This run uses the ASAP7 PDK with modified .lib files. The gates' delay, capacitance and power values were changed, so the results differ from those of the original ASAP7. The other PDK files (.lef, .gds, wire RC) are unchanged.

==> config.mk <==
export PLATFORM = asap7
export DESIGN_NAME = serial_adder_ctrl_flat
export DESIGN_NICKNAME = d
export VERILOG_FILES = /design/src/rtl/serial_adder_ctrl_if.sv /design/src/rtl/serial_adder_ctrl.sv /design/src/flat_wrapper.sv
export SDC_FILE = /design/constraint.sdc
export NUM_CORES = 1
export LEC_CHECK = 0
export BC_NLDM_LIB_FILES = /design/modified/asap7sc7p5t_AO_RVT_FF_nldm_211120.lib /design/modified/asap7sc7p5t_INVBUF_RVT_FF_nldm_220122.lib /design/modified/asap7sc7p5t_OA_RVT_FF_nldm_211120.lib /design/modified/asap7sc7p5t_SIMPLE_RVT_FF_nldm_211120.lib /design/modified/asap7sc7p5t_SEQ_RVT_FF_nldm_220123.lib
export BUFFER_PORTS_ARGS = -buffer_cell BUFx3_ASAP7_75t_R
export CAP_MARGIN = 20
export CORE_UTILIZATION = 40
export CORNER = BC
export DETAILED_ROUTE_END_ITERATION = 6
export SYNTH_ARGS = -nofsm -noshare
export SYNTH_HDL_FRONTEND = slang
export SYNTH_SLANG_ARGS = --single-unit
==> constraint.sdc <==
# times in ps, capacitances in fF
create_clock -name clk -period 340 [get_ports clk]
set_clock_uncertainty 5 [all_clocks]
set_input_delay 17 -clock clk [delete_from_list [all_inputs] [get_ports clk]]
set_output_delay 17 -clock clk [all_outputs]
set_load 5 [all_outputs]
==> src/rtl/serial_adder_ctrl_if.sv <==
// Host-side handshake and operand/result bundle for the bit-serial adder controller.
// The host drives the master modport; the controller sits on the slave modport.
interface serial_adder_ctrl_if #(
  parameter int unsigned WIDTH = 8
);
  logic             start;
  logic [WIDTH-1:0] a_in;
  logic [WIDTH-1:0] b_in;
  logic             cin;
  logic             busy;
  logic             done;
  logic [WIDTH-1:0] sum_out;
  logic             cout;

  modport master (
    output start,
    output a_in,
    output b_in,
    output cin,
    input  busy,
    input  done,
    input  sum_out,
    input  cout
  );

  modport slave (
    input  start,
    input  a_in,
    input  b_in,
    input  cin,
    output busy,
    output done,
    output sum_out,
    output cout
  );
endinterface

==> src/rtl/serial_adder_ctrl.sv <==
// Bit-serial adder controller: one shared full-adder slice (two half adders plus a carry OR)
// walks the operands LSB first, one bit per clock, and reports the result with a done pulse.
module serial_adder_ctrl #(
  parameter int unsigned WIDTH = 8
) (
  input logic                clk,
  input logic                rst,
  serial_adder_ctrl_if.slave bus
);

  localparam int unsigned CntW = (WIDTH > 1) ? $clog2(WIDTH) : 1;
  localparam logic [CntW-1:0] LastCnt = CntW'(WIDTH - 1);

  localparam logic [1:0] IDLE = 2'd0;
  localparam logic [1:0] ADD  = 2'd1;
  localparam logic [1:0] DONE = 2'd2;

  logic [1:0]       state_q, state_d;
  logic [WIDTH-1:0] a_q, a_d;
  logic [WIDTH-1:0] b_q, b_d;
  logic [WIDTH-1:0] res_q, res_d;
  logic [WIDTH-1:0] sum_q, sum_d;
  logic             carry_q, carry_d;
  logic             cout_q, cout_d;
  logic [CntW-1:0]  cnt_q, cnt_d;

  logic             p, g1, s, g2, carry_nxt;
  logic [WIDTH-1:0] res_shift;

  // Shared full-adder slice built from two half-adder stages.
  always_comb begin
    p         = a_q[0] ^ b_q[0];
    g1        = a_q[0] & b_q[0];
    s         = p ^ carry_q;
    g2        = p & carry_q;
    carry_nxt = g1 | g2;
    res_shift = res_q >> 1;
    res_shift[WIDTH-1] = s;
  end

  always_comb begin
    state_d = state_q;
    a_d     = a_q;
    b_d     = b_q;
    res_d   = res_q;
    sum_d   = sum_q;
    carry_d = carry_q;
    cout_d  = cout_q;
    cnt_d   = cnt_q;
    case (state_q)
      IDLE: begin
        if (bus.start) begin
          a_d     = bus.a_in;
          b_d     = bus.b_in;
          carry_d = bus.cin;
          cnt_d   = '0;
          res_d   = '0;
          state_d = ADD;
        end
      end
      ADD: begin
        a_d     = a_q >> 1;
        b_d     = b_q >> 1;
        res_d   = res_shift;
        carry_d = carry_nxt;
        cnt_d   = cnt_q + CntW'(1);
        if (cnt_q == LastCnt) begin
          // Publish on the last bit so sum_out/cout are already valid while done is high.
          sum_d   = res_shift;
          cout_d  = carry_nxt;
          state_d = DONE;
        end
      end
      DONE: begin
        sum_d   = res_q;
        cout_d  = carry_q;
        state_d = IDLE;
      end
      default: state_d = IDLE;
    endcase
  end

  always_ff @(posedge clk) begin
    if (rst) begin
      state_q <= IDLE;
      a_q     <= '0;
      b_q     <= '0;
      res_q   <= '0;
      sum_q   <= '0;
      carry_q <= 1'b0;
      cout_q  <= 1'b0;
      cnt_q   <= '0;
    end else begin
      state_q <= state_d;
      a_q     <= a_d;
      b_q     <= b_d;
      res_q   <= res_d;
      sum_q   <= sum_d;
      carry_q <= carry_d;
      cout_q  <= cout_d;
      cnt_q   <= cnt_d;
    end
  end

  assign bus.busy    = (state_q != IDLE);
  assign bus.done    = (state_q == DONE);
  assign bus.sum_out = sum_q;
  assign bus.cout    = cout_q;

endmodule

==> src/flat_wrapper.sv <==
// flat-port wrapper written by rule: the top's interface ports become plain ports
module serial_adder_ctrl_flat 
#(
  parameter int unsigned WIDTH = 8
)
  (clk, rst, bus_start, bus_a_in, bus_b_in, bus_cin, bus_busy, bus_done, bus_sum_out, bus_cout);
  serial_adder_ctrl_if #(.WIDTH(WIDTH)) bus_i ();
  input logic clk;
  input logic rst;
  input wire logic [$bits(bus_i.start)-1:0] bus_start;
  input wire logic [$bits(bus_i.a_in)-1:0] bus_a_in;
  input wire logic [$bits(bus_i.b_in)-1:0] bus_b_in;
  input wire logic [$bits(bus_i.cin)-1:0] bus_cin;
  output wire logic [$bits(bus_i.busy)-1:0] bus_busy;
  output wire logic [$bits(bus_i.done)-1:0] bus_done;
  output wire logic [$bits(bus_i.sum_out)-1:0] bus_sum_out;
  output wire logic [$bits(bus_i.cout)-1:0] bus_cout;
  assign bus_i.start = bus_start;
  assign bus_i.a_in = bus_a_in;
  assign bus_i.b_in = bus_b_in;
  assign bus_i.cin = bus_cin;
  assign bus_busy = bus_i.busy;
  assign bus_done = bus_i.done;
  assign bus_sum_out = bus_i.sum_out;
  assign bus_cout = bus_i.cout;
  serial_adder_ctrl #(.WIDTH(WIDTH)) u_core (.clk(clk), .rst(rst), .bus(bus_i));
endmodule
==> asap7_excerpts/config.mk <==
# Some lines of asap7/config.mk
# The design's config.mk overrides what is set with ?=.
export DONT_USE_CELLS          = *x1p*_ASAP7* *xp*_ASAP7*
export DONT_USE_CELLS          += SDF* ICG*
export IO_PLACER_H             ?= M4
export IO_PLACER_V             ?= M5
export MIN_ROUTING_LAYER       ?= M2
export MIN_CLK_ROUTING_LAYER   ?= M4
export MAX_ROUTING_LAYER       ?= M7
==> asap7_excerpts/tech.lef <==
# Some lines of asap7/lef/asap7_tech_1x_201209.lef
LAYER M1
  TYPE ROUTING ;
  DIRECTION VERTICAL ;
  PITCH 0.036 ;
  WIDTH 0.018 ;
END M1
LAYER M2
  TYPE ROUTING ;
  DIRECTION HORIZONTAL ;
  WIDTH 0.018 ;
  PITCH 0.045 0.036 ;
END M2
LAYER M3
  TYPE ROUTING ;
  DIRECTION VERTICAL ;
  PITCH 0.036 ;
  WIDTH 0.018 ;
END M3
LAYER M4
  TYPE ROUTING ;
  DIRECTION HORIZONTAL ;
  PITCH 0.048 ;
  WIDTH 0.024 ;
END M4
LAYER M5
  TYPE ROUTING ;
  DIRECTION VERTICAL ;
  PITCH 0.048 ;
  WIDTH 0.024 ;
END M5
LAYER M6
  TYPE ROUTING ;
  DIRECTION HORIZONTAL ;
  PITCH 0.064 ;
  WIDTH 0.032 ;
END M6
LAYER M7
  TYPE ROUTING ;
  DIRECTION VERTICAL ;
  PITCH 0.064 ;
  WIDTH 0.032 ;
  TYPE ROUTING ;
  DIRECTION VERTICAL ;
END M7
# Some lines of asap7/lef/asap7sc7p5t_28_R_1x_220121a.lef
SITE asap7sc7p5t
  CLASS CORE ;
  SIZE 0.054 BY 0.270 ;
END asap7sc7p5t
==> asap7_excerpts/setRC.tcl <==
# Some lines of asap7/setRC.tcl
# kohm/um and fF/um, for estimates until the routed wires are extracted.
set_layer_rc -layer M2 -resistance 4.62311E-02 -capacitance 1.84542E-01
set_layer_rc -layer M3 -resistance 3.63251E-02 -capacitance 1.53955E-01
set_layer_rc -layer M4 -resistance 2.03083E-02 -capacitance 1.89434E-01
set_layer_rc -layer M5 -resistance 1.93005E-02 -capacitance 1.71593E-01
set_layer_rc -layer M6 -resistance 1.18619E-02 -capacitance 1.76146E-01
set_layer_rc -layer M7 -resistance 1.25311E-02 -capacitance 1.47030E-01
set_wire_rc -signal -resistance 3.23151E-02 -capacitance 1.73323E-01
set_wire_rc -clock -resistance 5.13971E-02 -capacitance 1.44549E-01
==> asap7_excerpts/modified/cells.lib <==
/* modified .lib: these are not the original PDK's values */
/* An excerpt, not the whole library; the values are the modified ones that the flow read. Cells:
   for some kinds of gate, the type with the most instances after synthesis (run 1). Some cells of
   the worst setup path after synthesis (run 1) are included. Some of that path's arcs have their
   delay table, with only the index points near the path's slews and loads. Where several tables fit
   an arc's edges, the slowest sets its delay; tables that set no delay on this path are left out.
   The other tables are samples, cut to their first index points. Units and nominal conditions, the
   same in each file, are given once. Everything else is left out. */
/* /design/modified/asap7sc7p5t_AO_RVT_FF_nldm_211120.lib (modified) */
library (asap7sc7p5t_AO_RVT_FF_nldm_211120) {
  delay_model : table_lookup;
  capacitive_load_unit (1,ff);
  leakage_power_unit : "1pW";
  time_unit : "1ps";
  voltage_unit : "1V";
  nom_voltage : 0.77;
  lu_table_template (delay_template_7x7_x1) {
    variable_1 : input_net_transition;
    variable_2 : total_output_net_capacitance;
  }
  cell (AO21x1_ASAP7_75t_R) {
    area : 0.08748;
    leakage_power () {
      value : 99.2383;
    }
    pin (Y) {
      direction : output;
      function : "(A1 * A2) + (B)";
      max_capacitance : 46.08;
    }
    pin (A1) {
      direction : input;
      capacitance : 0.558007;
      rise_capacitance : 0.558007;
      fall_capacitance : 0.550437;
    }
    pin (A2) {
      direction : input;
      capacitance : 0.570756;
      rise_capacitance : 0.570756;
      fall_capacitance : 0.570601;
    }
    pin (B) {
      direction : input;
      capacitance : 0.571017;
      rise_capacitance : 0.564136;
      fall_capacitance : 0.571017;
    }
  }
  cell (AOI21x1_ASAP7_75t_R) {
    area : 0.11664;
    pin (Y) {
      direction : output;
      function : "(!A1 * !B) + (!A2 * !B)";
      max_capacitance : 23.04;
      timing () {
        related_pin : "A1";
        timing_sense : negative_unate;
        timing_type : combinational;
        cell_rise (delay_template_7x7_x1) {
          index_1 ("10, 20");
          index_2 ("0.36, 0.72");
          values ( \
            "6.35568, 7.41549", \
            "7.53913, 8.75946" \
          );
        }
      }
    }
    pin (A1) {
      direction : input;
      capacitance : 1.11581;
      rise_capacitance : 1.10095;
      fall_capacitance : 1.11581;
    }
    pin (A2) {
      direction : input;
      capacitance : 0.980793;
      rise_capacitance : 0.979956;
      fall_capacitance : 0.980793;
    }
    pin (B) {
      direction : input;
      capacitance : 1.11746;
      rise_capacitance : 1.11746;
      fall_capacitance : 1.11522;
    }
  }
}
/* /design/modified/asap7sc7p5t_INVBUF_RVT_FF_nldm_220122.lib (modified) */
library (asap7sc7p5t_INVBUF_RVT_FF_nldm_211120) {
  lu_table_template (delay_template_7x7_x1) {
    variable_1 : input_net_transition;
    variable_2 : total_output_net_capacitance;
  }
  cell (BUFx3_ASAP7_75t_R) {
    area : 0.08748;
    leakage_power () {
      value : 210.049;
    }
    pin (Y) {
      direction : output;
      function : "A";
      max_capacitance : 92.16;
      timing () {
        related_pin : "A";
        timing_sense : positive_unate;
        timing_type : combinational;
        cell_rise (delay_template_7x7_x1) {
          index_1 ("5, 10");
          index_2 ("1.44, 2.88");
          values ( \
            "17.2827, 19.7733", \
            "19.5604, 22.0186" \
          );
        }
      }
    }
    pin (A) {
      direction : input;
      capacitance : 0.714318;
      rise_capacitance : 0.714167;
      fall_capacitance : 0.714318;
    }
  }
  cell (INVx1_ASAP7_75t_R) {
    area : 0.04374;
    leakage_power () {
      value : 63.6016;
    }
    pin (Y) {
      direction : output;
      function : "!A";
      max_capacitance : 46.08;
      timing () {
        related_pin : "A";
        timing_sense : negative_unate;
        timing_type : combinational;
        cell_rise (delay_template_7x7_x1) {
          index_1 ("10, 20, 40");
          index_2 ("1.44, 2.88");
          values ( \
            "9.73738, 13.9729", \
            "12.8256, 17.8425", \
            "17.0787, 23.7992" \
          );
        }
      }
    }
    pin (A) {
      direction : input;
      capacitance : 0.629019;
      rise_capacitance : 0.628984;
      fall_capacitance : 0.629019;
    }
  }
}
/* /design/modified/asap7sc7p5t_OA_RVT_FF_nldm_211120.lib (modified) */
library (asap7sc7p5t_OA_RVT_FF_nldm_211120) {
  lu_table_template (delay_template_7x7_x1) {
    variable_1 : input_net_transition;
    variable_2 : total_output_net_capacitance;
  }
  power_lut_template (power_template_7x7_x1) {
    variable_1 : input_transition_time;
    variable_2 : total_output_net_capacitance;
  }
  cell (OA211x2_ASAP7_75t_R) {
    area : 0.11664;
    leakage_power () {
      value : 129.647;
    }
    pin (Y) {
      direction : output;
      function : "(A1 * B * C) + (A2 * B * C)";
      max_capacitance : 92.16;
      internal_power () {
        related_pin : "C";
        when : "(!A1 * A2 * B)";
        rise_power (power_template_7x7_x1) {
          index_1 ("5, 10, 20");
          index_2 ("1.44, 2.88, 5.76");
          values ( \
            "0.183822, 0.188627, 0.196024", \
            "0.182117, 0.18676, 0.19422", \
            "0.180001, 0.183924, 0.186211" \
          );
        }
      }
    }
    pin (A1) {
      direction : input;
      capacitance : 0.676458;
      rise_capacitance : 0.670799;
      fall_capacitance : 0.676458;
    }
    pin (A2) {
      direction : input;
      capacitance : 0.713024;
      rise_capacitance : 0.712584;
      fall_capacitance : 0.713024;
    }
    pin (B) {
      direction : input;
      capacitance : 0.546271;
      rise_capacitance : 0.546271;
      fall_capacitance : 0.537864;
    }
    pin (C) {
      direction : input;
      capacitance : 0.559076;
      rise_capacitance : 0.559076;
      fall_capacitance : 0.548928;
    }
  }
  cell (OA22x2_ASAP7_75t_R) {
    area : 0.1458;
    pin (Y) {
      direction : output;
      function : "(A1 * B1) + (A1 * B2) + (A2 * B1) + (A2 * B2)";
      max_capacitance : 92.16;
      timing () {
        related_pin : "B2";
        timing_sense : positive_unate;
        timing_type : combinational;
        when : "(A1 * A2 * !B1)";
        cell_fall (delay_template_7x7_x1) {
          index_1 ("5, 10, 20");
          index_2 ("1.44, 2.88, 5.76");
          values ( \
            "23.9206, 27.1046, 32.3792", \
            "25.6913, 28.8836, 34.1639", \
            "29.7271, 32.9009, 38.1286" \
          );
        }
      }
    }
    pin (A1) {
      direction : input;
      capacitance : 0.763517;
      rise_capacitance : 0.753961;
      fall_capacitance : 0.763517;
    }
    pin (A2) {
      direction : input;
      capacitance : 0.811989;
      rise_capacitance : 0.81161;
      fall_capacitance : 0.811989;
    }
    pin (B1) {
      direction : input;
      capacitance : 0.704004;
      rise_capacitance : 0.704004;
      fall_capacitance : 0.703572;
    }
    pin (B2) {
      direction : input;
      capacitance : 0.772757;
      rise_capacitance : 0.772757;
      fall_capacitance : 0.764526;
    }
  }
}
/* /design/modified/asap7sc7p5t_SIMPLE_RVT_FF_nldm_211120.lib (modified) */
library (asap7sc7p5t_SIMPLE_RVT_FF_nldm_250407) {
  lu_table_template (delay_template_7x7) {
    variable_1 : input_net_transition;
    variable_2 : total_output_net_capacitance;
  }
  power_lut_template (power_template_7x7) {
    variable_1 : input_transition_time;
    variable_2 : total_output_net_capacitance;
  }
  cell (AND3x1_ASAP7_75t_R) {
    area : 0.08748;
    cell_leakage_power : 103.817;
    leakage_power () {
      value : 103.817;
    }
    pin (Y) {
      direction : output;
      function : "(A * B * C)";
      max_capacitance : 46.08;
      timing () {
        related_pin : "A";
        timing_sense : positive_unate;
        timing_type : combinational;
        cell_rise (delay_template_7x7) {
          index_1 ("5, 10, 20");
          index_2 ("0.72, 1.44");
          values ( \
            "12.3465, 14.3531", \
            "13.3308, 15.3262", \
            "15.2819, 17.2878" \
          );
        }
      }
      internal_power () {
        related_pin : "C";
        rise_power (power_template_7x7) {
          index_1 ("5, 10");
          index_2 ("0.72, 1.44, 2.88");
          values ( \
            "0.387474, 0.397996, 0.410694", \
            "0.376048, 0.386457, 0.399195" \
          );
        }
      }
    }
    pin (A) {
      direction : input;
      capacitance : 0.797053;
      rise_capacitance : 0.795955;
      fall_capacitance : 0.797053;
    }
    pin (B) {
      direction : input;
      capacitance : 0.747185;
      rise_capacitance : 0.747185;
      fall_capacitance : 0.733557;
    }
    pin (C) {
      direction : input;
      capacitance : 0.787409;
      rise_capacitance : 0.787409;
      fall_capacitance : 0.772843;
    }
  }
  cell (FAx1_ASAP7_75t_R) {
    area : 0.20412;
    cell_leakage_power : 164.336;
    leakage_power () {
      value : 164.336;
    }
    pin (CON) {
      direction : output;
      function : "(!A * !B) + (!A * !CI) + (!B * !CI)";
      max_capacitance : 46.08;
    }
    pin (SN) {
      direction : output;
      function : "(A * B * !CI) + (A * !B * CI) + (!A * B * CI) + (!A * !B * !CI)";
      max_capacitance : 46.08;
      timing () {
        related_pin : "A";
        timing_sense : non_unate;
        timing_type : combinational;
        cell_fall (delay_template_7x7) {
          index_1 ("10, 20");
          index_2 ("0.72, 1.44, 2.88");
          values ( \
            "36.138, 47.7684, 70.752", \
            "39.0925, 50.8403, 73.903" \
          );
        }
      }
    }
    pin (A) {
      direction : input;
      capacitance : 1.96155;
      rise_capacitance : 1.96155;
      fall_capacitance : 1.95974;
    }
    pin (B) {
      direction : input;
      capacitance : 2.1523;
      rise_capacitance : 2.14916;
      fall_capacitance : 2.1523;
    }
    pin (CI) {
      direction : input;
      capacitance : 1.58524;
      rise_capacitance : 1.58308;
      fall_capacitance : 1.58524;
    }
  }
  cell (NAND2x1_ASAP7_75t_R) {
    area : 0.08748;
    cell_leakage_power : 120.488;
    leakage_power () {
      value : 120.488;
    }
    pin (Y) {
      direction : output;
      function : "(!A) + (!B)";
      max_capacitance : 46.08;
      timing () {
        related_pin : "A";
        timing_sense : negative_unate;
        timing_type : combinational;
        cell_rise (delay_template_7x7) {
          index_1 ("5, 10");
          index_2 ("0.72, 1.44, 2.88");
          values ( \
            "6.97945, 8.78148, 12.2844", \
            "8.45458, 10.2674, 13.7941" \
          );
        }
      }
    }
    pin (A) {
      direction : input;
      capacitance : 0.938713;
      rise_capacitance : 0.938713;
      fall_capacitance : 0.90942;
    }
    pin (B) {
      direction : input;
      capacitance : 0.940078;
      rise_capacitance : 0.938678;
      fall_capacitance : 0.940078;
    }
  }
  cell (NOR2x1_ASAP7_75t_R) {
    area : 0.08748;
    cell_leakage_power : 77.0665;
    leakage_power () {
      value : 77.0665;
    }
    pin (Y) {
      direction : output;
      function : "(!A * !B)";
      max_capacitance : 46.08;
      timing () {
        related_pin : "A";
        timing_sense : negative_unate;
        timing_type : combinational;
        cell_rise (delay_template_7x7) {
          index_1 ("5, 10, 20");
          index_2 ("0.72, 1.44");
          values ( \
            "6.31528, 8.07355", \
            "7.44964, 9.26403", \
            "8.91106, 11.0743" \
          );
        }
      }
    }
    pin (A) {
      direction : input;
      capacitance : 1.28554;
      rise_capacitance : 1.24225;
      fall_capacitance : 1.28554;
    }
    pin (B) {
      direction : input;
      capacitance : 1.30294;
      rise_capacitance : 1.30294;
      fall_capacitance : 1.30063;
    }
  }
  cell (OR3x1_ASAP7_75t_R) {
    area : 0.08748;
    cell_leakage_power : 106.298;
    leakage_power () {
      value : 106.298;
    }
    pin (Y) {
      direction : output;
      function : "(A) + (B) + (C)";
      max_capacitance : 46.08;
      timing () {
        related_pin : "B";
        timing_sense : positive_unate;
        timing_type : combinational;
        cell_fall (delay_template_7x7) {
          index_1 ("20, 40, 80");
          index_2 ("0.72, 1.44");
          values ( \
            "20.4521, 22.7778", \
            "23.6486, 26.0508", \
            "28.6168, 31.1366" \
          );
        }
      }
    }
    pin (A) {
      direction : input;
      capacitance : 0.692917;
      rise_capacitance : 0.692917;
      fall_capacitance : 0.691615;
    }
    pin (B) {
      direction : input;
      capacitance : 0.649978;
      rise_capacitance : 0.637548;
      fall_capacitance : 0.649978;
    }
    pin (C) {
      direction : input;
      capacitance : 0.685044;
      rise_capacitance : 0.671153;
      fall_capacitance : 0.685044;
    }
  }
}
/* /design/modified/asap7sc7p5t_SEQ_RVT_FF_nldm_220123.lib (modified) */
library (asap7sc7p5t_SEQ_RVT_FF_nldm_220123) {
  lu_table_template (delay_template_7x7) {
    variable_1 : input_net_transition;
    variable_2 : total_output_net_capacitance;
  }
  power_lut_template (passive_power_template_7x1) {
    variable_1 : input_transition_time;
  }
  cell (DFFHQNx1_ASAP7_75t_R) {
    area : 0.2916;
    leakage_power () {
      value : 143.163;
    }
    pin (QN) {
      direction : output;
      function : "IQN";
      max_capacitance : 46.08;
      timing () {
        related_pin : "CLK";
        timing_sense : non_unate;
        timing_type : rising_edge;
        cell_fall (delay_template_7x7) {
          index_1 ("5, 10");
          index_2 ("2.88, 5.76");
          values ( \
            "36.9933, 44.8787", \
            "38.3545, 46.2391" \
          );
        }
      }
    }
    pin (CLK) {
      direction : input;
      capacitance : 0.438488;
      rise_capacitance : 0.434657;
      fall_capacitance : 0.438488;
      internal_power () {
        when : "(!D * !QN)";
        fall_power (passive_power_template_7x1) {
          index_1 ("5, 10, 20");
          values ( \
            "0.518256, 0.514073, 0.510349" \
          );
        }
      }
    }
    pin (D) {
      direction : input;
      capacitance : 0.521934;
      rise_capacitance : 0.521934;
      fall_capacitance : 0.520175;
    }
    ff (IQN,IQNN) {
      clocked_on : "CLK";
      next_state : "!D";
    }
  }
}
(results with the modified .lib)
# == Word level (Yosys, flattened, before mapping) ==
# Index checks and enable logic that the tools add are counted.
# word_totals
output_inout_bits,11
reg_bits,39
in_bits,20
# op_classes
n_eq_ne,5
reduce_logical,7
bitwise_logic,5
mux,17
n_addsub,1
# op_table
cell,count
one-hot mux 8 bit (2 select lines),4
2-to-1 mux 8 bit,4
one-hot mux 3 bit (2 select lines),1
AND reduction 2 bit,3
nonzero test 2 bit,3
2-to-1 mux 2 bit,2
one-hot mux 1 bit (2 select lines),2
one-hot mux 2 bit (2 select lines),1
"adder 3 x 1 -> 3 bit, second input constant",1
"== test 3 bit, second input constant",1
2-to-1 mux 3 bit,1
bitwise AND 1 bit,2
"== test 2 x 1 -> 1 bit, second input constant",1
"== test 2 bit, second input constant",1
zero test 2 bit,1
2-to-1 mux 1 bit,2
"inequality test 2 x 1 -> 1 bit, second input constant",1
"inequality test 2 bit, second input constant",1
XOR 1 bit,2
bitwise OR 1 bit,1

# == Logic depth before layout (Yosys ltp) ==
# Gate-level depths: netlist (run 1).
# logic_depth
ltp_word,5
mapped_depth,7
mapped_depth_nobuf,5

# == Worst setup path before layout (run 1) ==
# OpenSTA, ideal clock, no wires.
# synth_path
path_kind,register -> register
startpoint,reg u_core.carry_q
endpoint,reg u_core.sum_q[7] (netlist: u_core.bus.sum_out[7])
setup_slack_ps,152.6
stages_incl_launch_ff,6
path_buffers,0
t_arrival_ps,170.0
cell_sequence,DFFHQNx1 INVx1 FAx1 OR3x1 OA22x2 AOI21x1
# synth_via
elab_chain_cells,3
# synth_lines
item,line,rtl
start: declaration,serial_adder_ctrl.sv:23,"logic carry_q, carry_d;"
start signal: assignment,serial_adder_ctrl.sv:99,carry_q <= carry_d;
XOR 1 bit,serial_adder_ctrl.sv:34,s = p ^ carry_q;
2-to-1 mux 8 bit,serial_adder_ctrl.sv:67,if (cnt_q == LastCnt) begin
one-hot mux 8 bit (2 select lines),serial_adder_ctrl.sv:50,case (state_q)
end signal: assignment,serial_adder_ctrl.sv:98,sum_q <= sum_d;
end: declaration,serial_adder_ctrl.sv:22,"logic [WIDTH-1:0] sum_q, sum_d;"
# Every way passes these cells. The select of a mux whose other input is x is not followed.
# A chain may end at the register's enable or synchronous reset.

# == Worst setup path in the final report (run 1) ==
# layout_path
startpoint,reg u_core.state_q[0]
endpoint,reg u_core.b_q[5]
# layout_via
elab_chain_cells,3
elab_cells_between_ends,6
cone_classes,2 x eq/ne; 1 x mux; 3 x reduce/logical
# layout_lines
item,line,rtl
start: declaration,serial_adder_ctrl.sv:18,"logic [1:0] state_q, state_d;"
start signal: assignment,serial_adder_ctrl.sv:94,state_q <= state_d;
== test 2 x 1 -> 1 bit or zero test 2 bit (tied branches),serial_adder_ctrl.sv:50,
nonzero test 2 bit (no source line) or inequality test 2 bit (tied branches),--,
AND reduction 2 bit (no source line),--,
end signal: assignment,serial_adder_ctrl.sv:87,b_q <= '0;
end signal: assignment,serial_adder_ctrl.sv:96,b_q <= b_d;
end: declaration,serial_adder_ctrl.sv:20,"logic [WIDTH-1:0] b_q, b_d;"
# Parallel ways exist; a longest one is shown, timed or not.

# == Cells and area after synthesis (run 1), for the excerpt's cell types ==
# synth_cell_usage
lib_cell,count,total_area_um2
DFFHQNx1,39,11.372
INVx1,29,1.268
OA211x2,16,1.866
AND3x1,15,1.312
OR3x1,15,1.312
AO21x1,13,1.137
NAND2x1,13,1.137
AOI21x1,9,1.050
OA22x2,8,1.166
BUFx3,6,0.525
NOR2x1,6,0.525
FAx1,1,0.204
other types (15),51,6.853
all cells,221,29.729

# == Slew, load and delay along the worst setup path after synthesis (run 1) ==
# OpenSTA, ideal clock, no wires.
# synth_launch
path_kind,register -> register
launch_clock_arrival_ps,0.0
# synth_path_arcs
lib_cell,pins,edge_in_out,in_slew_ps,load_cap_fF,cell_delay_ps
DFFHQNx1,CLK->QN,rise->fall,0.0,2.95,35.8
INVx1,A->Y,fall->rise,22.3,1.96,15.2
FAx1,A->SN,rise->fall,19.1,2.19,62.6
OR3x1,B->Y,fall->fall,49.6,0.76,25.0
OA22x2,B2->Y,fall->fall,8.8,1.12,24.6
AOI21x1,A1->Y,fall->rise,10.2,0.52,6.9
# synth_capture
t_arrival_ps,170.0
required_time_ps,322.6
setup_slack_ps,152.6

(results with the modified .lib)
==> results.txt, run 1 <==
The run finished with clean final reports. The hold path startpoint is rst. The total count of hold-check failures in the final report was 0. Subtracting the final worst setup slack from the clock period gives 261 ps.

The initialized floorplan defines 31 standard-cell rows. The synthesized design contains 39 register bits. The longest clock path from root to sink contains 2 buffers. The transition time at the pin with the least slew margin was 117 ps; the final total negative setup slack was 0 ps. The most used flip-flop cell after synthesis is DFFHQNx1. After legalization and detailed placement, the total HPWL measured 326 µm. The synthesized area per cell works out to 0.135 µm².

The path with the worst hold slack has its endpoint at u_core.cnt_q[0]. Internal power comes to 0.194 mW. Counting every instance in the synthesized netlist gives 221. The final layout contains routed wiring with a total length of 511 µm.

The run gives 281 as the final net count. The clock sink count came out at 39. The library cell occupying the most area in the post-synthesis netlist was DFFHQNx1. The share of total power dissipated in sequential elements is 48.5%. The required time of the critical path is 384 ps. Of all flip-flops after synthesis, the portion carrying an async set or reset was 0%.

The clock root buffer was BUFx2. In this run the tool buffered the top-level ports with 30 buffer cells. The commonest cells after synthesis are DFFHQNx1, INVx1, OA211x2, AND3x1, OR3x1. Startpoint type of the worst setup path: a register. The highest attainable clock frequency came out at 3840 MHz. The die outline height was 10.6 µm; the maximum VDD drop was 0.00180 V. Routability-driven placement finished with a final weighted congestion of 0.502. The worst path uses 76.7% of the clock period. The effective utilization at floorplan is 41.4%, and the routed wirelength normalized by instance count is 1.59 µm. The critical path in this run is classified as register to register. The clock reaches the later pin of the worst-skew pair after 58 ps.

Clock-pin slew was measured on the worst setup and hold paths at 34 ps. Summing every instance area after synthesis gives 29.7 µm². The repair_antennas step left the layout with diodes totalling 0. Per report_power, the clock group accounts for 32.8% of the total. Relative to the synthesized area, the layout overhead comes to 14.8%. Summing all multi-input logic gate instances after layout gives 14.8 µm².

The proportion of synthesized chip area in sequential cells is 38.3%. Library cell with the highest instance count after synthesis: DFFHQNx1. The placed instances occupy a cell area of 32.0 µm². The wire length of the first global-routing pass is 865 µm, and the hold buffer count at cts is 19. The number of cells on the worst reg-to-reg path works out to 4. The worst pin sits at a relative slew slack of 63.5%. 31 I/O pins were placed. The run gives 27 as the number of distinct library cell variants in the gate-level netlist after synthesis.

The run gives 0 as the number of remaining DRC errors. The region available for standard cell placement spans 71.9 µm². The number of cells upsized or downsized after cts was 0. Setup violations remaining at the end of the flow were counted as 0.

After detailed routing, the number of vias per cell comes to 6.22. Global-route total usage across every layer: 5.93%. Across all layers, the routed design uses 2003 vias.

Combinational logic is responsible for 18.7% of the overall power. The count of max-cap constraint violations is 0. The count of pins over their slew limit was 0; the number of search-and-repair iterations in the first detailed-routing pass was 3. The number of cells on the worst hold path is 4. The worst-case register-to-register setup slack is 79 ps, and the Yosys warning count is 1. The number of global-route vias before repair came out at 1916. Synthesis produced a netlist with a net count of 242. The die is 10.6 µm wide.

The endpoint identified for the worst register-to-register timing path is u_core.b_q[5]. Setup repair after global routing left no endpoint under its margin. Number of H-tree levels: 2.

The tools report the net switching power of the design as 0.0866 mW. By area the synthesized netlist is led by DFFHQNx1, OA211x2, AND3x1, OAI22x1, OR3x1. The cell leakage power is 26.7 nW, and the fill cell instance count of the final layout is 382. The sequential cell area in the final layout is 11.4 µm². In this run the remaining antenna-violating nets after routing total 0. Critical path capture point type: a register. The tightest min-delay check is of the input port to register type. Along the worst path, the maximum fanout reaches 25. The fraction of power spent switching nets was 30.8%; the maximum number of pins on one net before global-route repair was 30. The post-layout instance area came out at 34.1 µm². The die covers 113 µm². TritonCTS built the clock tree.

Reg-to-reg startpoint: u_core.state_q[0]. The share of the synthesized area in the top cell type works out to 38.3%. Cells with a size suffix above 1 make up 36.9% of the layout. Dividing total power by cell area gives a power density of 8230 mW/mm². The post-CTS setup repair buffer count was 0. Global routing finished with a remaining overflow of 0. The logs give 5 for the total clock buffers created by CTS and 305 ps for the worst endpoint data arrival time. The number of DRC markers in iteration 0 was 53.
## cell families (layout without fill, tap and decap cells)
group / count (synthesis) / after routing / share of synthesized area, %
AO/OA/AOI/OAI: 70 / 70 / 28.1
adder cells (fa/ha/maj): 1 / 1 / 0.687
buffers and inverters: 49 / 88 / 12.1
flip-flops: 39 / 39 / 38.3
AND/OR/NAND/NOR: 62 / 62 / 20.9
## final cells by class
| cell class | instances | area share (%) |
|---|---|---|
| clock buffers | 7 | 2.01 |
| inverters | 31 | 4.10 |
| multi-input cells | 133 | 43.2 |
| flip-flops and latches | 39 | 33.3 |
| well taps | 62 | 5.30 |
| repair buffers | 50 | 12.0 |
## layout by cell type, fill, tap and decap left out, types with 4 or more instances in the layout
cell type	count
OA22x2	8
OR3x1	15
AO21x1	13
OAI22x1	9
NAND3x1	8
BUFx3	31
NAND2x1	13
OAI21x1	4
OA21x2	7
AND3x1	15
BUFx2	24
OA211x2	16
DFFHQNx1	39
AOI21x1	9
NOR2x1	6
INVx1	29
## layer usage
metal,vias up,share of wire (%),GRT usage (%),routed length [µm]
M1,834,-,-,-
M2,1072,44,13.9,226
M3,74,45,10.8,231
M4,23,5.5,1.92,28
M5,0,4.9,2.45,25
M6,0,0,0,0
M7,-,0,0,0
## how the worst max path moves through the flow
stage	startpoint	endpoint	cells after the start
after floorplan	u_core.carry_q	u_core.bus.sum_out[7]	5
after global placement	u_core.state_q[0]	u_core.b_q[6]	4
after detailed placement	u_core.state_q[0]	u_core.b_q[6]	4
after CTS	u_core.state_q[0]	u_core.a_q[2]	4
after global routing	u_core.state_q[0]	u_core.a_q[2]	4
final	u_core.state_q[0]	u_core.b_q[5]	4
## through the flow
step                      hold WS [ps]  cells  power [mW]  worst slack, ps  utilization [%]
after global placement            30.1    296       0.189             85.7             44.6
after detailed placement          29.6    296       0.189             82.3             44.6
after floorplan                   28.8    221       0.185              153                -
final                             4.17    322       0.281             79.3             47.5
after CTS                         2.86    322       0.283             80.5             47.5
after global routing              2.32    322       0.292             68.8             47.5
## power groups by stage
stage               logic (mW)  registers, mW  clock network (mW)
global placement        0.0479          0.141                   0
detailed placement      0.0479          0.141                   0
finish                  0.0525          0.136              0.0921
floorplan               0.0459          0.139                   0
CTS                     0.0529          0.136              0.0943
global route            0.0555          0.137              0.0998
## registers in the layout, indices dropped and copies added (netlist names)
signal / count
u_core.a_q: 8
u_core.b_q: 8
u_core.bus.sum_out: 8
u_core.res_q: 8
u_core.cnt_q: 3
u_core.state_q: 2
u_core.bus.cout: 1
u_core.carry_q: 1
## worst max-delay path, stage by stage, from the launching register on
cell,delay [ps]
DFFHQNx1,73
INVx1,67
NAND2x2,57
AO21x1,21
OA211x2,23
Power figures use the tool's default switching activity.
==> run 2, diff against run 1 <==
Clock period 340 ps to 240 ps, I/O delays scaled along.
(results with the modified .lib)
==> results.txt, run 2 (synthesis gave the netlist of run 1 again) <==
The run finished with clean final reports. Row generation in the floorplan step produced 31 rows. The tools report the clock root buffer as BUFx2.

The maximum VDD drop was 0.00306 V. Power spread over the standard cell area amounts to 12400 mW/mm². At the worst endpoint, the arrival time is 275 ps. At the worst endpoint, the required time is 290 ps.

Walking the worst path, the cells encountered are BUFx3 -> NAND2x2 -> OA211x2 -> AOI211x1 -> BUFx2. The library cell used most frequently in the layout, excluding fill and tap cells, is DFFHQNx1. The tools report the startpoint type of the worst setup path as a register. TritonCTS built the clock tree.

Leaving out fill and tap cells, the most frequent cells in the layout are DFFHQNx1, BUFx3, INVx1. Per report_power, the combinational group accounts for 18.3% of the total. Entering global routing, the biggest net connects 30 pins. The clock network is responsible for 37.3% of the overall power. The sequential power share was 44.4%.

In the post-route analysis, the smallest setup slack over all paths is 15.4 ps. The tools report the half-perimeter wire length after detailed placement as 341 µm. The analysis attributes to cell leakage a power of 27.9 nW. Dividing the detail-routed via count by the number of cells gives 6.10.

The run gives 0 as the total count of hold-check failures in the final report. In this run the worst hold path is classified as input port to register. The worst register-to-register path ends at u_core.a_q[6].

Transition time at the pin with the least slew margin: 116 ps. The total power consumption of the routed design is 0.433 mW, and the detailed-route wire length is 527 µm. The congestion estimate from routability-driven global placement came to 0.492. The worst setup path is captured at a register.

The number of search-and-repair iterations in the first detailed-routing pass is 4. For the clock sink count, the log shows 39. Dividing the final minimum period by the clock period gives 93.6%. The start point of the critical path is u_core.state_q[1]. The initial utilization of the core area, before any placement, comes to 41.4%.

The tools report the reg-to-reg startpoint as u_core.state_q[1]. After clock tree synthesis, the clock-pin slew on the worst setup and hold paths is 39 ps. The logs give 61 ps for the clock latency at the later pin of the worst-skew pair and 0 for the post-CTS setup repair buffer count. For this run, the total global-route usage over all layers was measured as 6.13%.

Max-cap violations in this run came to 0. The worst setup path endpoint is u_core.a_q[6]. Setup repair after global routing left no endpoint under its margin. Routed wirelength normalized by instance count: 1.60 µm. The overall die area was 113 µm²; the biggest fanout along the worst timing path was 25. In this run the power spent charging and discharging nets is 0.134 mW. In the routed design, unresolved DRC markers number 0.

Setup violations remaining at the end of the flow were counted as 0. Number of global-route vias before repair: 2009. The critical path is of the register to register type. The relative area change from synthesis to final layout came out at 17.4%. Net switching is 31.1% of the power. For the final routed database, the setup TNS stands at 0 ps. Clock tree synthesis inserted a total of 5 buffers. For the antenna violation net count after detailed routing, the log shows 0.

For the worst flop-to-flop path, the logic depth is 5. After clock tree synthesis, the repair step resized 0 gates. The die outline height came out at 10.6 µm.

The tools report the remaining global-route overflow as 0. The die is 10.6 µm wide. The fraction of final layout cells with drive strength greater than 1 was 38.8%; the shortest clock period the worst path allows after layout was 225 ps. The count of buffers added on input and output ports is 30.

The tools report the number of DRC markers in iteration 0 as 29. The total internal power is 0.298 mW, and the total number of vias is 2014. Measured against its own limit, the worst slew margin works out to 63.9%.

Before CTS, the worst setup slack after placement is 43.2 ps. For this run, the top clock speed supported by timing is 4450 MHz. The number of hold buffers added after CTS was 22. The slowest stage of the critical path belongs to the cell BUFx3. The tools report the final net count as 288.

The maximum count of clock buffers along a single path was 2; the antenna diode count was 0. The core area was 71.9 µm²; the wire length of the first global-routing pass was 886 µm. For this design the top-level I/O count stands at 31. The count of pins over their slew limit is 0.

The largest single stage delay on the critical path is 47 ps. The worst-case register-to-register setup slack was 15 ps. CTS built an H-tree with a depth of 2.
## run 2: changes by cell type in the layout (fill, tap and decap cells not counted)
cell     before  now
BUFx16f       0    1
BUFx2        24   27
BUFx3        31   35
BUFx8         1    0
INVx3         1    2
## run 2: routing by layer
metal  GRT usage (%)  vias to the layer above  wire, µm
M5              2.38                        0        21
M4              2.14                       25        27
M3              11.8                       64       254
M1                 -                      849         -
M2              13.5                     1076       225
M6                 0                        0         0
M7                 0                        -         0
## run 2: worst min path at each step
stage	start	end	slack, ps	cells after the start
finish	bus_b_in[4]	u_core.b_q[4]	7	4
global route	bus_start	u_core.cnt_q[2]	5	5
CTS	bus_start	u_core.cnt_q[2]	6	5
detailed placement	u_core.b_q[6]	u_core.b_q[6]	30	1
global placement	u_core.b_q[6]	u_core.b_q[6]	30	1
floorplan	rst	u_core.a_q[6]	24	2
## run 2: through the flow
stage,std cells,hold slack [ps],utilization [%],cell area [µm²]
2_1_floorplan,221,23.8,-,29.7
3_3_place_gp,300,29.9,45.1,32.4
3_5_place_dp,300,29.7,45.1,32.4
4_1_cts,330,5.57,48.6,34.9
5_1_grt,330,4.77,48.6,34.9
6_report,330,6.92,48.6,34.9
## run 2: power groups by stage
stage,Clock [mW],Combinational (mW),Sequential [mW]
3_3_place_gp,0,0.0708,0.198
6_report,0.161,0.0793,0.192
3_5_place_dp,0,0.0710,0.198
2_1_floorplan,0,0.0650,0.197
5_1_grt,0.170,0.0834,0.193
4_1_cts,0.163,0.0795,0.192
## run 2: final cells by class
class | count | area, µm²
inverter | 31 | 1.40
timing repair buffer | 57 | 4.67
sequential | 39 | 11.4
multi-input combinational | 133 | 14.8
clock inverter | 1 | 0.0729
clock buffer | 7 | 0.831
fill | 388 | 37.0
tap | 62 | 1.81
## run 2: critical path: cells and delay by family, from the launching register on
family	cells	cell delay (ps)
and+or+nand+nor	1	35
AOI/OAI and AO/OA	2	57
buffers and inverters	2	71
DFF	1	42
==> run 3, diff against run 2 <==
Settings changed: GPL_TIMING_DRIVEN set to 0.
(results with the modified .lib)
==> results.txt, run 3 (synthesis gave the netlist of run 1 again) <==
The biggest fanout along the worst timing path was 10. For this configuration, the core starts out at a cell density of 41.4%. Across all hold checks on the routed design, the worst slack comes to 3.58 ps.

The flow ran to the end, and the final reports show no timing, DRC or antenna violations. The worst max-slew margin expressed relative to the limit is 78.5%. After detailed routing, the wire length on M2 is 229 µm. No sink is reached through more buffers than the 2 on the longest clock path. The final net count was 300; the die outline height was 10.6 µm. VDD sags by at most 0.00303 V.

The cell area power density is 11500 mW/mm². The number of vias per cell after detailed routing was 6.06; the core area was 71.9 µm². The routed design uses 27 µm of M4 wire. The number of clock buffers added by TritonCTS is 5. The last weighted congestion value of the routability-driven placer was 0.499; the transition time at the pin with the least slew margin was 68.8 ps. For the final routed database, the setup TNS stands at 0 ps. The number of primary I/O pins was 31. The clock root buffer was BUFx2. The number of H-tree levels is 2. Clock-pin slew was measured on the worst setup and hold paths at 35 ps.

The library cell used most frequently in the layout, excluding fill and tap cells, is DFFHQNx1. Derived from the worst setup path, the maximum achievable clock frequency is 4350 MHz. The final critical path takes up 95.9% of the cycle.

The logs give 532 µm for the detailed-route wire length and 0 for the antenna violation net count after detailed routing. For the final setup slack of the worst path, the log shows 9.93 ps. For the worst setup path, the data required time is 223 ps. The startpoint type of the worst setup path is a register.

For the wire length of the first global-routing pass, the log shows 891 µm. Before antenna repair, the detailed router went through 3 iterations. Entering global routing, the biggest net connects 20 pins. Input and output buffers added on the ports amount to 28. The tools report the cell leakage power as 31.1 nW. From synthesis to final layout, the design area changed by 22.6%.

After legalization and detailed placement, the total HPWL measured 377 µm. Kind of critical path: register to output pin. Once placement finished, the instance area stood at 34.0 µm². The total count of hold-check failures in the final report was 0; the shortest clock period the worst path allows after layout was 230 ps. The number of core rows is 31, and the count of pins over their slew limit is 0.

The total number of vias was 2071. The logs give 0 for the remaining global-route overflow and 6.07% for the global-route total usage across every layer. The routed wirelength normalized by instance count is 1.56 µm. Data arrives at the worst endpoint at 213 ps. The min-delay analysis places its worst path in the category input port to register. In the layout the commonest cells are DFFHQNx1, BUFx3, INVx1, BUFx2, OA211x2.

The amount of wire on M3 after detailed routing is 257 µm, and the antenna diode count is 0. Across the run, the number of max-cap violations was 0. TritonCTS built the clock tree. The clock latency at the later pin of the worst-skew pair came out at 58 ps.

The horizontal extent of the die was 10.6 µm; the number of cells upsized or downsized after cts was 0. Setup violations remaining at the end of the flow were counted as 0. The post-layout instance area is 36.4 µm². Setup repair after global routing left no endpoint under its margin.

In the final layout, the share of cells above drive strength 1 is 41.4%. The logs give 39 for the clock sink count and 113 µm² for the overall die area. The number of DRC markers in iteration 0 was 46. The tools report the critical path capture point type as an output pin. In the routed design, unresolved DRC markers number 0. Before CTS, the worst setup slack after placement is 42.4 ps. After filler insertion, the fill cell instance count of the layout stands at 390.

The tools report the number of global-route vias before repair as 2025.
==> run 3: final cells by class <==
type	instances	area, µm²	area share (%)
flip-flops and latches	39	11.4	31.2
plain buffers	17	2.06	5.64
multi-input cells	133	14.8	40.5
repair buffers	52	4.26	11.7
clock buffers	8	0.787	2.16
well taps	62	1.81	4.96
inverters	31	1.40	3.84
==> run 3: final timing paths <==
check,start,endpoint,slack [ps],cells after the start
max,u_core.state_q[1],bus_busy,10,4
min,rst,u_core.a_q[6],4,4
max reg2reg,u_core.state_q[0],u_core.carry_q,34,6
min reg2reg,u_core.a_q[6],u_core.a_q[6],31,1
==> run 3: critical path, stage by stage (launching register included) <==
cell and delay, ps:
DFFHQNx1 42, BUFx4f 34, BUFx3 39, NAND2x1 11, BUFx3 26
==> run 3: where the power goes <==
| group | internal [mW] | total (mW) | switching (mW) |
|---|---|---|---|
| Combinational | 0.0426 | 0.0870 | 0.0444 |
| Sequential | 0.182 | 0.191 | 0.00894 |
| Clock | 0.0673 | 0.140 | 0.0725 |
| Total | 0.292 | 0.418 | 0.126 |
==> run 3: what timing repair did <==
item,4_1_cts,5_1_grt
setup endpoints to repair,1,1
pin swaps,0,1
hold buffers,20,0
hold endpoints to repair,19,0
setup buffers,0,4
==> run 3: layer usage <==
layer	part of all wire [%]	track usage, %	vias up
M5	3.4	2.00	0
M4	5.1	1.89	23
M1	-	-	873
M3	48	11.9	69
M6	0	0	0
M2	43	13.7	1106
M7	0	0	-
==> run 3: metrics by stage <==
step                      total power [mW]  cells  util, %
final                                0.418    342     50.7
after global routing                 0.431    342     50.7
after CTS                            0.421    338     50.2
after detailed placement             0.278    311     47.3
after global placement               0.278    311     47.3
after floorplan                      0.262    221        -
